--- config.mk ---
export PLATFORM = asap7
export DESIGN_NAME = tmds_channel_decoder
export DESIGN_NICKNAME = d
export VERILOG_FILES = /design/src/rtl/tmds_pkg.sv /design/src/rtl/tmds_symbol_decode.sv /design/src/rtl/tmds_channel_decoder.sv
export SDC_FILE = /design/constraint.sdc
export NUM_CORES = 1
export LEC_CHECK = 0
export ABC_CLOCK_PERIOD_IN_PS = 230
export BUFFER_PORTS_ARGS = -buffer_cell BUFx2_ASAP7_75t_R
export CORE_ASPECT_RATIO = 2
export CORE_UTILIZATION = 55
export CORNER = BC
export CTS_BUF_LIST = BUFx16f_ASAP7_75t_R
export DETAILED_ROUTE_END_ITERATION = 16
export PLACE_DENSITY = 0.75
export SLEW_MARGIN = 10
export SYNTH_ARGS = -nofsm -noshare
export SYNTH_HDL_FRONTEND = slang
export SYNTH_SLANG_ARGS = --single-unit
--- constraint.sdc ---
# times in ps, capacitances in fF
create_clock -name i_clk -period 230 [get_ports i_clk]
set_clock_uncertainty 15 [all_clocks]
set_input_delay 23 -clock i_clk [delete_from_list [all_inputs] [get_ports i_clk]]
set_output_delay 23 -clock i_clk [all_outputs]
set_load 2 [all_outputs]
--- src/rtl/tmds_pkg.sv ---
// Shared TMDS definitions: control tokens, ctl<->token mapping and the receive alignment states.
// Used by both the TMDS encoder and the channel decoder.
package tmds_pkg;

    localparam logic [9:0] TOKEN_00 = 10'b1101010100;
    localparam logic [9:0] TOKEN_01 = 10'b0010101011;
    localparam logic [9:0] TOKEN_10 = 10'b0101010100;
    localparam logic [9:0] TOKEN_11 = 10'b1010101011;

    typedef enum logic {
        SEARCH = 1'b0,
        LOCKED = 1'b1
    } align_state_t;

    typedef struct packed {
        logic       is_token;
        logic [1:0] ctl;
    } token_match_t;

    function automatic logic [9:0] ctl_to_token(input logic [1:0] ctl);
        logic [9:0] tok;
        case (ctl)
            2'b00:   tok = TOKEN_00;
            2'b01:   tok = TOKEN_01;
            2'b10:   tok = TOKEN_10;
            default: tok = TOKEN_11;
        endcase
        return tok;
    endfunction

    function automatic token_match_t token_to_ctl(input logic [9:0] word);
        token_match_t m;
        m.is_token = 1'b1;
        m.ctl      = 2'b00;
        case (word)
            TOKEN_00: m.ctl = 2'b00;
            TOKEN_01: m.ctl = 2'b01;
            TOKEN_10: m.ctl = 2'b10;
            TOKEN_11: m.ctl = 2'b11;
            default:  m.is_token = 1'b0;
        endcase
        return m;
    endfunction

endpackage

--- src/rtl/tmds_symbol_decode.sv ---
// Combinational decode of one aligned 10-bit TMDS symbol into a control token match
// or an 8-bit data byte (undo optional inversion, then undo XOR/XNOR chaining).
module tmds_symbol_decode
    import tmds_pkg::*;
(
    input  logic [9:0] sym,
    output logic       is_token,
    output logic [1:0] ctl,
    output logic [7:0] data
);

    token_match_t match;
    logic [7:0]   d;

    assign match    = token_to_ctl(sym);
    assign is_token = match.is_token;
    assign ctl      = match.ctl;

    assign d       = sym[9] ? ~sym[7:0] : sym[7:0];
    assign data[0] = d[0];

    // sym[8] selects whether the encoder chained with XOR (1) or XNOR (0)
    generate
        for (genvar gi = 1; gi < 8; gi++) begin : g_bit
            assign data[gi] = sym[8] ? (d[gi] ^ d[gi-1]) : ~(d[gi] ^ d[gi-1]);
        end
    endgenerate

endmodule

--- src/rtl/tmds_channel_decoder.sv ---
// One TMDS receive channel: bit alignment by control-token hunting, then 2-stage symbol decode.
// Stage 1 captures the candidate word at the current offset, stage 2 registers the decoded outputs.
module tmds_channel_decoder
    import tmds_pkg::*;
#(
    parameter int CTRL_RUN     = 8,
    parameter int SEARCH_DWELL = 2048,
    parameter int LOSS_TIMEOUT = 4096
) (
    input  logic       i_clk,
    input  logic       i_rst,
    input  logic [9:0] i_raw,
    output logic [7:0] o_data,
    output logic [1:0] o_control,
    output logic       o_de,
    output logic       o_locked,
    output logic [3:0] o_offset,
    output logic       o_slip
);

    localparam int RUN_W   = $clog2(CTRL_RUN + 1);
    localparam int DWELL_W = $clog2(SEARCH_DWELL + 1);
    localparam int LOSS_W  = $clog2(LOSS_TIMEOUT + 1);

    localparam logic [RUN_W-1:0]   RUN_MAX    = RUN_W'(CTRL_RUN);
    localparam logic [DWELL_W-1:0] DWELL_MAX  = DWELL_W'(SEARCH_DWELL);
    localparam logic [DWELL_W-1:0] DWELL_LAST = DWELL_W'(SEARCH_DWELL - 1);
    localparam logic [LOSS_W-1:0]  LOSS_MAX   = LOSS_W'(LOSS_TIMEOUT);

    logic [9:0]         raw_prev_reg;
    logic [19:0]        window;
    logic [9:0]         sym_reg;
    logic               sym_valid_reg;

    logic               sym_is_token;
    logic [1:0]         sym_ctl;
    logic [7:0]         sym_data;
    logic               sym_tok;

    align_state_t       state_reg, state_next;
    logic [3:0]         offset_reg, offset_next;
    logic [RUN_W-1:0]   run_cnt_reg, run_cnt_next;
    logic [DWELL_W-1:0] dwell_cnt_reg, dwell_cnt_next;
    logic [LOSS_W-1:0]  loss_cnt_reg, loss_cnt_next;
    logic               slip_reg, slip_next;

    logic [7:0]         data_reg;
    logic [1:0]         control_reg;
    logic               de_reg;

    assign window = {i_raw, raw_prev_reg};

    tmds_symbol_decode u_symbol_decode (
        .sym      (sym_reg),
        .is_token (sym_is_token),
        .ctl      (sym_ctl),
        .data     (sym_data)
    );

    assign sym_tok = sym_valid_reg & sym_is_token;

    always_comb begin
        state_next     = state_reg;
        offset_next    = offset_reg;
        dwell_cnt_next = dwell_cnt_reg;
        loss_cnt_next  = loss_cnt_reg;
        slip_next      = 1'b0;
        if (!sym_tok)
            run_cnt_next = '0;
        else if (run_cnt_reg == RUN_MAX)
            run_cnt_next = run_cnt_reg;
        else
            run_cnt_next = run_cnt_reg + RUN_W'(1);

        case (state_reg)
            SEARCH: begin
                if (dwell_cnt_reg != DWELL_MAX)
                    dwell_cnt_next = dwell_cnt_reg + DWELL_W'(1);
                // a completed token run takes priority over an expiring dwell
                if (run_cnt_reg == RUN_MAX) begin
                    state_next     = LOCKED;
                    dwell_cnt_next = '0;
                    loss_cnt_next  = '0;
                end else if (dwell_cnt_reg == DWELL_LAST) begin
                    offset_next    = (offset_reg == 4'd9) ? 4'd0 : offset_reg + 4'd1;
                    slip_next      = 1'b1;
                    dwell_cnt_next = '0;
                    run_cnt_next   = '0;
                end
            end
            LOCKED: begin
                if (run_cnt_reg == RUN_MAX)
                    loss_cnt_next = '0;
                else if (loss_cnt_reg != LOSS_MAX)
                    loss_cnt_next = loss_cnt_reg + LOSS_W'(1);
                if (loss_cnt_reg == LOSS_MAX) begin
                    state_next     = SEARCH;
                    dwell_cnt_next = '0;
                    loss_cnt_next  = '0;
                end
            end
            default: state_next = SEARCH;
        endcase
    end

    always_ff @(posedge i_clk) begin
        if (i_rst) begin
            raw_prev_reg  <= '0;
            sym_reg       <= '0;
            sym_valid_reg <= 1'b0;
            state_reg     <= SEARCH;
            offset_reg    <= '0;
            run_cnt_reg   <= '0;
            dwell_cnt_reg <= '0;
            loss_cnt_reg  <= '0;
            slip_reg      <= 1'b0;
        end else begin
            raw_prev_reg  <= i_raw;
            sym_reg       <= window[offset_reg +: 10];
            // the word captured on a slip edge used the old offset
            sym_valid_reg <= ~slip_next;
            state_reg     <= state_next;
            offset_reg    <= offset_next;
            run_cnt_reg   <= run_cnt_next;
            dwell_cnt_reg <= dwell_cnt_next;
            loss_cnt_reg  <= loss_cnt_next;
            slip_reg      <= slip_next;
        end
    end

    always_ff @(posedge i_clk) begin
        if (i_rst) begin
            data_reg    <= '0;
            control_reg <= '0;
            de_reg      <= 1'b0;
        end else begin
            if (sym_tok)
                control_reg <= sym_ctl;
            de_reg <= (state_next == LOCKED) && sym_valid_reg && !sym_is_token;
            if (state_next != LOCKED)
                data_reg <= '0;
            else if (sym_valid_reg && !sym_is_token)
                data_reg <= sym_data;
        end
    end

    assign o_data    = data_reg;
    assign o_control = control_reg;
    assign o_de      = de_reg;
    assign o_locked  = (state_reg == LOCKED);
    assign o_offset  = offset_reg;
    assign o_slip    = slip_reg;

endmodule

* Word level (Yosys, flattened, before mapping)
Index checks and enable logic that the tools add are counted.
** Operators by class
- Add/sub/neg operators :: 4
- Eq/ne operators :: 14
- Shift-type cells :: 1
- Multiplexer cells :: 32
- Bitwise gates (word level) :: 20
- Reduce and logical (&&, ||, !) cells :: 9
** Operators by type and width (count)
- 13-bit 2-to-1 mux :: 4
- 12-bit 2-to-1 mux :: 4
- 13-bit one-hot mux with 2 select lines :: 1
- 4-bit 2-to-1 mux :: 6
- 12-bit one-hot mux with 2 select lines :: 1
- 10-bit == test (second input constant) :: 2
- 20-bit by 5-bit indexed part select with 10-bit output :: 1
- 13-bit by 1-bit adder with 13-bit output (second input constant) :: 1
- 13-bit == test (second input constant) :: 1
- 1-bit 2-to-1 mux :: 13
- 13-bit != test (second input constant) :: 1
- 12-bit by 1-bit adder with 12-bit output (second input constant) :: 1
- 12-bit by 11-bit == test with 1-bit output (second input constant) :: 1
- 12-bit != test (second input constant) :: 1
- 1-bit NOT :: 11
- 10-bit by 8-bit == test with 1-bit output (second input constant) :: 1
- 10-bit by 9-bit == test with 1-bit output (second input constant) :: 1
- 4-bit by 1-bit adder with 4-bit output (second input constant) :: 2
- 4-bit == test (second input constant) :: 2
- 8-bit 2-to-1 mux :: 1
- 8-bit NOT :: 1
- 1-bit bitwise XOR :: 7
- 2-bit one-hot mux with 3 select lines :: 1
- 4-bit by 1-bit != test with 1-bit output (second input constant) :: 1
- other kinds (11) :: 14
** Word-level totals
- Register bits after elaboration :: 67
- Input port bits :: 12
- Output and inout bits :: 17
- Word-level logic and storage cells :: 92

* Logic depth before layout (Yosys ltp)
Gate-level depths: netlist (run 1).
- Depth in word-level cells :: 8
- Gate-level depth with buffers :: 9
- Mapped depth without buffers :: 6

* By module
Synthesis (run 1) repeated with hierarchy kept, for this count alone.
** Second synthesis, totals
- Cell total of the unflattened synthesis :: 450
- Area, all modules :: 56.527 µm²
** Modules (own cells, without submodules)
- tmds_channel_decoder :: times used 1, cells each 423, area each 53.217 µm², sequential area each 19.537 µm²
- tmds_symbol_decode :: times used 1, cells each 27, area each 3.310 µm², sequential area each 0.000 µm²

* Least setup slack after synthesis (run 1)
OpenSTA, ideal clock, no wires.
- Kind :: reg-to-reg
- From :: reg dwell_cnt_reg[1]
- To :: reg offset_reg[2], in the netlist o_offset[2]
- Library setup time :: 15.0 ps
- Arrival time :: 225.5 ps
- Data required time :: 200.0 ps
- Path slack :: -25.5 ps
- Cell stages (with the launch flop) :: 10
- Buffers on the path :: 3
- Clock period less this slack :: 255.5 ps
- Path through :: DFFHQNx1 BUFx6f OR5x1 OR4x1 BUFx6f OR3x1 BUFx6f OR3x1 XNOR2x1 AND2x2
** On the way
- Longest elaborated chain between the ends :: 2
** Ends and longest elaborated chain
- start: declaration :: RTL line tmds_channel_decoder.sv:43 : logic [DWELL_W-1:0] dwell_cnt_reg, dwell_cnt_next;
- start signal: assignment :: RTL line tmds_channel_decoder.sv:125 : dwell_cnt_reg <= dwell_cnt_next;
- 12-bit by 11-bit == test with 1-bit output :: RTL line tmds_channel_decoder.sv:84 : end else if (dwell_cnt_reg == DWELL_LAST) begin
- 3-bit AND reduction (no line)
- end signal: assignment :: RTL line tmds_channel_decoder.sv:123 : offset_reg <= offset_next;
- end: declaration :: RTL line tmds_channel_decoder.sv:41 : logic [3:0] offset_reg, offset_next;
No other way between the ends.
A chain may end at the register's enable or synchronous reset.

* Worst setup path in the final report (run 1)
- From :: reg dwell_cnt_reg[4]
- To :: reg offset_reg[3], in the netlist o_offset[3]
Same word-level chain as after synthesis.

==> results.sh, run 1 <==
export IMPL_outcome="complete, no violations"
export IMPL_ys_types=31
export IMPL_cp_arrival_ps=232
export IMPL_synth_seq_area_share_pct=33.1
export IMPL_cap_violations=0
export IMPL_ys_seq_elements=67
export IMPL_period_needed_ps=223
export IMPL_port_buffers=28
export IMPL_overflow=0
export IMPL_power_leakage_nw=49.2
export IMPL_wl_per_cell_um=1.71
export IMPL_r2r_cells=6
export IMPL_dp_hpwl_um=877
export IMPL_drt_m2_wl_um=340
export IMPL_fin_crit_sh_pct=96.9
export IMPL_cts_made_buffers=9
export IMPL_yosys_warnings=1
export IMPL_avgViaCountPerCell=6.64
export IMPL_synth_area_leader_cell="DFFHQNx1"
export IMPL_clk_latency_ps=37
export IMPL_core_area_um2=104
export IMPL_cp_cell_sequence="OR5x1 > OR4x1 > OR3x1 > OR4x1 > AO21x1 > AOI21x1"
export IMPL_synthTopCellsByArea="DFFHQNx1, OA211x2, AO21x1, INVx1, AND2x2"
export IMPL_clockBufferDepth=2
export IMPL_wl_um=1130
export IMPL_syn_area_per_cell_um2=0.121
export IMPL_postSynthCellCount=488
export IMPL_cts_root_buffer="BUFx16f"
export IMPL_critical_path_buf_inv_count=0
export IMPL_worst_pin_slew_ps=102
export IMPL_power_density_nw_per_um2=17100
export IMPL_hold_viol_final=0
export IMPL_fin_util_pct=67.5
export IMPL_cp_required_ps=239
export IMPL_fmax_mhz=4490
export IMPL_endpoint_kind="flip-flop"
export IMPL_synth_nets=500
export IMPL_seqPwrFrac_pct=38.0
export IMPL_power_total_mw=1.20
export IMPL_grt_pass1_wl_um=1830
export IMPL_dp_cells=631
export IMPL_dr_total_vias=4418
export IMPL_hold_path_class="input port to flip-flop"
export IMPL_setup_viol=0
export IMPL_rows=53
export IMPL_drc=0
export IMPL_cts_sinks=67
export IMPL_fillers=562
export IMPL_start_kind="flip-flop"
export IMPL_drtAntennaViolNets=0
export IMPL_critical_path_depth=6
export IMPL_synthMostInstantiatedCell="INVx1"
export IMPL_htree_levels=3
export IMPL_clk_pin_slew_ps=9
export IMPL_clockPowerShare_pct=53.7
export IMPL_drv_slew=0
export IMPL_drtIter0Drc=104
export IMPL_largest_register_ff_count=13
export IMPL_fp_dieH_um=16.6
export IMPL_path_delay_family="simple AND/OR/NAND/NOR gates"
export IMPL_fp_dieW_um=9.32
export IMPL_synth_ff_type="DFFHQNx1"
export IMPL_slew_headroom_pct=68.0
export IMPL_grt_pass1_vias=4193
export IMPL_ys_async_sr_fraction_pct=0
export IMPL_fin_cells=665
export IMPL_swShare_pct=21.5
export IMPL_internal_power_uw=944
export IMPL_gp_congestion=0.555
export IMPL_dieArea_um2=155
export IMPL_power_switching_uw=258
export IMPL_synth_area_um2=58.9
export IMPL_critical_path_slowest_cell="DFFHQNx1"
export IMPL_combPwrFrac_pct=8.3
export IMPL_m3_wirelength_um=717
export IMPL_layout_nets=567
export IMPL_wl_m4_um=58
export IMPL_grt_max_degree=36
export IMPL_crit_top_cell="OR4x1"
export IMPL_cp_max_fo=6
export IMPL_drt_pass1_iterations=4
export IMPL_crit_type="flip-flop to flip-flop"
export IMPL_hold_depth=3
export IMPL_synth_common_cells="INVx1, DFFHQNx1, OA211x2, AO21x1, AND2x2"
export IMPL_area_growth_pct=19.4
export IMPL_start_util_pct=56.5
export IMPL_cts_setup_buffers=0
export IMPL_crit_path_max_incr_delay_ps=37
export IMPL_drive_gt1_share_pct=40.8
export IMPL_rsz0062_at_grt="no"
export IMPL_grt_use_total_pct=9.01
export IMPL_cts_tree="done"
export IMPL_ios=29
export IMPL_diodes=0
export IMPL_vdd_drop_max_uv=6320
export IMPL_yosys_area_top_type_share_pct=33.1
## logic make-up (layout without fill, tap and decap cells)
logic type                count (synthesis)  count (layout)  share of synthesized area, %
and+or+nand+nor                         161             161                          24.9
AOI/OAI and AO/OA                       147             147                          28.5
buffers and inverters                    97             168                          9.03
DFF                                      67              67                          33.1
xor gates and xnor gates                 16              16                          4.38
## worst min-delay path: stages
cell and delay, ps:
BUFx2 11, BUFx2 16, AND2x2 16
## what timing repair did
item | in CTS | in global routing
hold endpoints to repair | 10 | 0
endpoints found under the setup margin | 0 | 3
resized for setup | 0 | 1
hold buffers | 19 | 0
## worst paths after layout
kind | from | slack (ps) | end
max | dwell_cnt_reg[4] | 7 | o_offset[3]
min | i_raw[9] | 3 | raw_prev_reg[9]
max reg2reg | dwell_cnt_reg[4] | 7 | o_offset[3]
min reg2reg | loss_cnt_reg[12] | 27 | loss_cnt_reg[12]
## power groups by stage
stage | sequential, mW | clock [mW] | combinational, mW
after floorplan | 0.466 | 0 | 0.0784
after global placement | 0.466 | 0 | 0.0919
after detailed placement | 0.466 | 0 | 0.0927
after CTS | 0.457 | 0.646 | 0.0999
after global routing | 0.456 | 0.660 | 0.104
final | 0.456 | 0.645 | 0.100
## through the flow
step / TNS [ps] / hold WS (ps) / instance area [µm²] / setup slack [ps]
4_1_cts: 0 / 0.804 / 70.4 / 4.01
3_3_place_gp: 0 / 24.8 / 65.2 / 6.50
6_report: 0 / 2.87 / 70.4 / 7.21
3_5_place_dp: 0 / 25.8 / 65.2 / 4.29
2_1_floorplan: -78.5 / 11.0 / 58.9 / -21.2
5_1_grt: 0 / 1.89 / 70.4 / 1.79
## area by class of cell
type / count / area (µm²) / share of cell area [%]
multi-input combinational: 324 / 34.1 / 48.4
inverter: 68 / 2.99 / 4.25
timing repair buffer: 85 / 6.93 / 9.84
sequential: 67 / 19.5 / 27.7
clock inverter: 4 / 0.248 / 0.352
clock buffer: 11 / 3.53 / 5.01
tap: 106 / 3.09 / 4.39
## per-layer routing
metal | vias up | part of all wire [%] | track usage [%]
M1 | 1821 | - | -
M2 | 2411 | 30 | 14.4
M6 | 0 | 0 | 0
M5 | 0 | 1.5 | 2.29
M4 | 22 | 5.1 | 2.03
M7 | - | 0 | 0
M3 | 164 | 63 | 23.8
## cells in the final DEF, fill, tap and decap left out, drive strengths merged
cell,netlist,routed
AND2,33,33
AND3,12,12
AND4,10,10
AND5,4,4
AO21,36,36
AO22,2,2
AO221,1,1
AO31,2,2
AO32,5,5
AOI21,15,15
AOI211,6,6
BUF,29,96
DFFHQN,67,67
INV,68,72
NAND2,32,32
NAND3,1,1
NOR2,13,13
OA21,20,20
OA211,40,40
OA31,3,3
OAI21,15,15
OAI22,2,2
OR2,14,14
OR3,27,27
OR4,11,11
OR5,4,4
XNOR2,14,14
XOR2,2,2
Note: power is estimated with default switching activity, not from simulation.
==> run 2: changes to the inputs <==
--- a/config.mk
+++ b/config.mk
@@ -7,12 +7,14 @@
 export LEC_CHECK = 0
 export ABC_CLOCK_PERIOD_IN_PS = 230
 export BUFFER_PORTS_ARGS = -buffer_cell BUFx2_ASAP7_75t_R
+export CELL_PAD_IN_SITES_DETAIL_PLACEMENT = 0
+export CELL_PAD_IN_SITES_GLOBAL_PLACEMENT = 2
 export CORE_ASPECT_RATIO = 2
-export CORE_UTILIZATION = 55
+export CORE_UTILIZATION = 36
 export CORNER = BC
 export CTS_BUF_LIST = BUFx16f_ASAP7_75t_R
 export DETAILED_ROUTE_END_ITERATION = 16
-export PLACE_DENSITY = 0.75
+export PLACE_DENSITY_LB_ADDON = 0.25
 export SLEW_MARGIN = 10
 export SYNTH_ARGS = -nofsm -noshare
 export SYNTH_HDL_FRONTEND = slang
==> results.sh, run 2 (same netlist as run 1, synthesis figures left out) <==
export IMPL_outcome="complete, no violations"
export IMPL_layout_nets=570
export IMPL_dp_hpwl_um=1020
export IMPL_drtAntennaViolNets=0
export IMPL_gp_congestion=0.523
export IMPL_critical_path_slowest_cell="DFFHQNx1"
export IMPL_grt_use_total_pct=7.20
export IMPL_setup_viol=0
export IMPL_grt_max_degree=36
export IMPL_start_kind="flip-flop"
export IMPL_top_usage_layer="M3"
export IMPL_timing_hold_ws_ps=4.76
export IMPL_cp_cell_sequence="OR5x1 > OR4x1 > BUFx3 > OR2x2 > AND5x1 > AO32x1"
export IMPL_cap_violations=0
export IMPL_fp_dieH_um=20.1
export IMPL_power_leakage_nw=49.5
export IMPL_layout_common_cells="INVx1, DFFHQNx1, BUFx2"
export IMPL_wl_per_cell_um=1.83
export IMPL_clk_pin_slew_ps=8
export IMPL_cp_arrival_ps=240
export IMPL_cts_made_buffers=9
export IMPL_regArea_um2=19.5
export IMPL_fmax_mhz=4500
export IMPL_htree_levels=3
export IMPL_grt_util_m4_pct=1.63
export IMPL_hold_path_class="input port to flip-flop"
export IMPL_drt_pass1_iterations=3
export IMPL_drive_gt1_share_pct=41.4
export IMPL_power_total_mw=1.19
export IMPL_cts_tree="done"
export IMPL_largest_register_ff_count=13
export IMPL_drv_slew=0
export IMPL_avgViaCountPerCell=6.18
export IMPL_wl_um=1270
export IMPL_use_m2_pct=11.5
export IMPL_drc=0
export IMPL_rsz0062_at_grt="no"
export IMPL_crit_type="flip-flop to flip-flop"
export IMPL_diodes=0
export IMPL_cp_max_fo=7
export IMPL_multiInputGateArea_um2=34.1
export IMPL_ios=29
export IMPL_m3_usage_pct=18.9
export IMPL_dieArea_um2=222
export IMPL_power_density_nw_per_um2=16600
export IMPL_fp_dieW_um=11.0
export IMPL_path_delay_family="simple AND/OR/NAND/NOR gates"
export IMPL_area_growth_pct=21.1
export IMPL_critical_path_buf_inv_count=1
export IMPL_vdd_drop_max_uv=5840
export IMPL_port_buffers=28
export IMPL_start_util_pct=36.7
export IMPL_core_area_um2=161
export IMPL_cts_sinks=67
export IMPL_grt_pass1_vias=4273
export IMPL_fillers=851
export IMPL_drtIter0Drc=58
export IMPL_rows=66
export IMPL_clk_latency_ps=38
export IMPL_endpoint_kind="flip-flop"
export IMPL_cp_required_ps=248
export IMPL_worst_pin_slew_ps=77.9
export IMPL_crit_path_max_incr_delay_ps=39
export IMPL_dr_total_vias=4293
export IMPL_overflow=0
export IMPL_grt_pass1_wl_um=2030
export IMPL_cts_root_buffer="BUFx16f"
export IMPL_hold_viol_final=0
export IMPL_fin_crit_sh_pct=96.5
export IMPL_period_needed_ps=222
export IMPL_clockBufferDepth=2
export IMPL_slew_headroom_pct=75.7
==> run 2: worst min-delay path: cells and delay by family <==
family	cells	cell delay, ps
AO/OA/AOI/OAI	1	9
buffers and inverters	2	35
==> run 2: area by class of cell <==
type	instances	area share (%)
multi-input cells	324	47.8
flip-flops and latches	67	27.4
repair buffers	88	10.1
well taps	132	5.39
clock buffers	10	4.49
inverters	68	4.19
clock inverters	6	0.654
==> run 2: metrics by stage <==
| stage | cells | setup TNS [ps] | utilization [%] | cell area [µm²] | setup slack (ps) |
|---|---|---|---|---|---|
| floorplan | 488 | -78.5 | - | 58.9 | -21.2 |
| global placement | 658 | 0 | 41.2 | 66.1 | 3.19 |
| detailed placement | 658 | 0 | 41.2 | 66.1 | 0.945 |
| CTS | 694 | 0 | 44.3 | 71.3 | 2.08 |
| global route | 695 | 0 | 44.4 | 71.4 | 1.54 |
| finish | 695 | 0 | 44.4 | 71.4 | 7.99 |
==> run 2: path summary, 6_finish.rpt <==
kind	cells after the start	slack [ps]	start	end
min	3	5	i_rst	o_offset[3]
min reg2reg	1	25	loss_cnt_reg[12]	loss_cnt_reg[12]
max reg2reg	6	8	dwell_cnt_reg[3]	dwell_cnt_reg[6]
max	6	8	dwell_cnt_reg[3]	dwell_cnt_reg[6]
==> run 2: repair_timing <==
item,in CTS,in global routing
hold buffers,20,0
endpoints found under the hold margin,10,0
setup buffers,0,1
setup endpoints to repair,0,7
gates resized for setup,0,2
==> run 2: power breakdown <==
part | switching, mW | leakage (nW) | internal (mW) | total (mW)
sequential | 0.00605 | 11.0 | 0.449 | 0.455
combinational | 0.0453 | 35.0 | 0.0574 | 0.103
clock | 0.221 | 3.59 | 0.407 | 0.627
==> run 2: metal layers <==
| metal | share of wire [%] | routed length [µm] | up-vias |
|---|---|---|---|
| M1 | - | - | 1828 |
| M4 | 3.5 | 45 | 18 |
| M6 | 0 | 0 | 0 |
| M7 | 0 | 0 | - |
| M2 | 31 | 396 | 2327 |
| M5 | 1.7 | 22 | 0 |
| M3 | 63 | 806 | 120 |
==> run 3: changes to the inputs <==
--- a/config.mk
+++ b/config.mk
@@ -15,6 +15,7 @@
 export CTS_BUF_LIST = BUFx16f_ASAP7_75t_R
 export DETAILED_ROUTE_END_ITERATION = 16
 export PLACE_DENSITY_LB_ADDON = 0.25
+export RECOVER_POWER = 25
 export SLEW_MARGIN = 10
 export SYNTH_ARGS = -nofsm -noshare
 export SYNTH_HDL_FRONTEND = slang
==> results.sh, run 3 (same netlist as run 1, synthesis figures left out) <==
export IMPL_rsz0062_at_grt="no"
export IMPL_fin_crit_sh_pct=96.5
export IMPL_dpl_instance_area_um2=66.1
export IMPL_multiInputGateArea_um2=34.1
export IMPL_fillers=851
export IMPL_largest_register_ff_count=13
export IMPL_rows=66
export IMPL_dp_hpwl_um=1020
export IMPL_regArea_um2=19.5
export IMPL_drv_slew=0
export IMPL_timing_hold_ws_ps=4.76
export IMPL_layout_common_cells="INVx1, DFFHQNx1, BUFx2"
export IMPL_period_needed_ps=222
export IMPL_dr_total_vias=4292
export IMPL_drt_pass1_iterations=3
export IMPL_cp_arrival_ps=240
export IMPL_core_area_um2=161
export IMPL_cts_tree="done"
export IMPL_cp_max_fo=7
export IMPL_port_buffers=28
export IMPL_fp_dieW_um=11.0
export IMPL_cap_violations=0
export IMPL_cp_required_ps=248
export IMPL_htree_levels=3
export IMPL_wl_per_cell_um=1.83
export IMPL_fin_cells=695
export IMPL_fmax_mhz=4500
export IMPL_setup_tns_final_ps=0
export IMPL_start_util_pct=36.7
export IMPL_dieArea_um2=222
export IMPL_fp_dieH_um=20.1
export IMPL_clockBufferDepth=2
export IMPL_fin_ws_ps=7.97
export IMPL_setup_viol=0
export IMPL_area_growth_pct=21.1
export IMPL_drc=0
export IMPL_clk_pin_slew_ps=8
export IMPL_ios=29
export IMPL_dp_worst_setup_slack_ps=0.945
export IMPL_hold_path_class="input port to flip-flop"
export IMPL_drtIter0Drc=58
export IMPL_drtAntennaViolNets=0
export IMPL_crit_type="flip-flop to flip-flop"
export IMPL_hold_viol_final=0
export IMPL_grt_pass1_vias=4273
export IMPL_overflow=0
export IMPL_diodes=0
export IMPL_worst_pin_slew_ps=77.9
export IMPL_gp_congestion=0.523
export IMPL_fin_util_pct=44.4
export IMPL_cts_sinks=67
export IMPL_power_leakage_nw=49.5
export IMPL_endpoint_kind="flip-flop"
export IMPL_grt_max_degree=36
export IMPL_cts_root_buffer="BUFx16f"
export IMPL_dp_cells=658
export IMPL_design_area_um2=71.4
export IMPL_start_kind="flip-flop"
export IMPL_layout_nets=570
export IMPL_cts_made_buffers=9
export IMPL_grt_pass1_wl_um=2030
export IMPL_slew_headroom_pct=75.7
export IMPL_vdd_drop_max_uv=5840
export IMPL_outcome="complete, no violations"
export IMPL_path_delay_family="simple AND/OR/NAND/NOR gates"
export IMPL_drive_gt1_share_pct=41.4
export IMPL_cp_cell_sequence="OR5x1 > OR4x1 > BUFx3 > OR2x2 > AND5x1 > AO32x1"
export IMPL_power_density_nw_per_um2=16600
export IMPL_power_total_mw=1.19
export IMPL_critical_path_slowest_cell="DFFHQNx1"
export IMPL_clk_latency_ps=38
export IMPL_grt_use_total_pct=7.20
export IMPL_crit_path_max_incr_delay_ps=39
export IMPL_avgViaCountPerCell=6.18
export IMPL_wl_um=1270
export IMPL_critical_path_buf_inv_count=1
## run 3: cell types whose count changed in the layout (fill, tap and decap cells not counted)
cell	delta
BUFx2	+1
BUFx3	-1
## run 3: where the power goes
group | leakage [nW] | internal [mW] | switching (mW) | total (mW)
registers | 11.0 | 0.449 | 0.00605 | 0.455
logic | 34.9 | 0.0573 | 0.0453 | 0.103
clock network | 3.59 | 0.407 | 0.221 | 0.627
## run 3: worst paths after layout
kind | from | endpoint | slack, ps | cells past startpoint
worst max-delay path | dwell_cnt_reg[3] | dwell_cnt_reg[6] | 8 | 6
worst min-delay path | i_rst | o_offset[3] | 5 | 3
worst max register to register | dwell_cnt_reg[3] | dwell_cnt_reg[6] | 8 | 6
worst min register to register | loss_cnt_reg[12] | loss_cnt_reg[12] | 25 | 1
## run 3: routing by layer
| metal | global-route usage (%) | part of all wire, % | vias up | wire, µm |
|---|---|---|---|---|
| M1 | - | - | 1828 | - |
| M2 | 11.5 | 31 | 2326 | 396 |
| M3 | 18.9 | 63 | 120 | 806 |
| M4 | 1.63 | 3.5 | 18 | 45 |
| M5 | 1.88 | 1.7 | 0 | 22 |
| M6 | 0 | 0 | 0 | 0 |
| M7 | 0 | 0 | - | 0 |
## run 3: tightest hold or removal path: stages
cell and delay [ps]:
BUFx2 12, BUFx3 23, AOI21x1 9
## run 3: what timing repair did
action | 4_1_cts | 5_1_grt
endpoints found under the setup margin | 0 | 7
endpoints found under the hold margin | 10 | 0
gates resized for setup | 0 | 2
setup buffers | 0 | 1
hold buffers | 20 | 0
## run 3: area by class of cell
cell class / count / share of cell area (%)
Clock buffer: 10 / 4.49
Clock inverter: 6 / 0.654
Inverter: 68 / 4.19
Multi-Input combinational cell: 324 / 47.8
Sequential cell: 67 / 27.4
Tap cell: 132 / 5.39
Timing Repair Buffer: 88 / 10.1
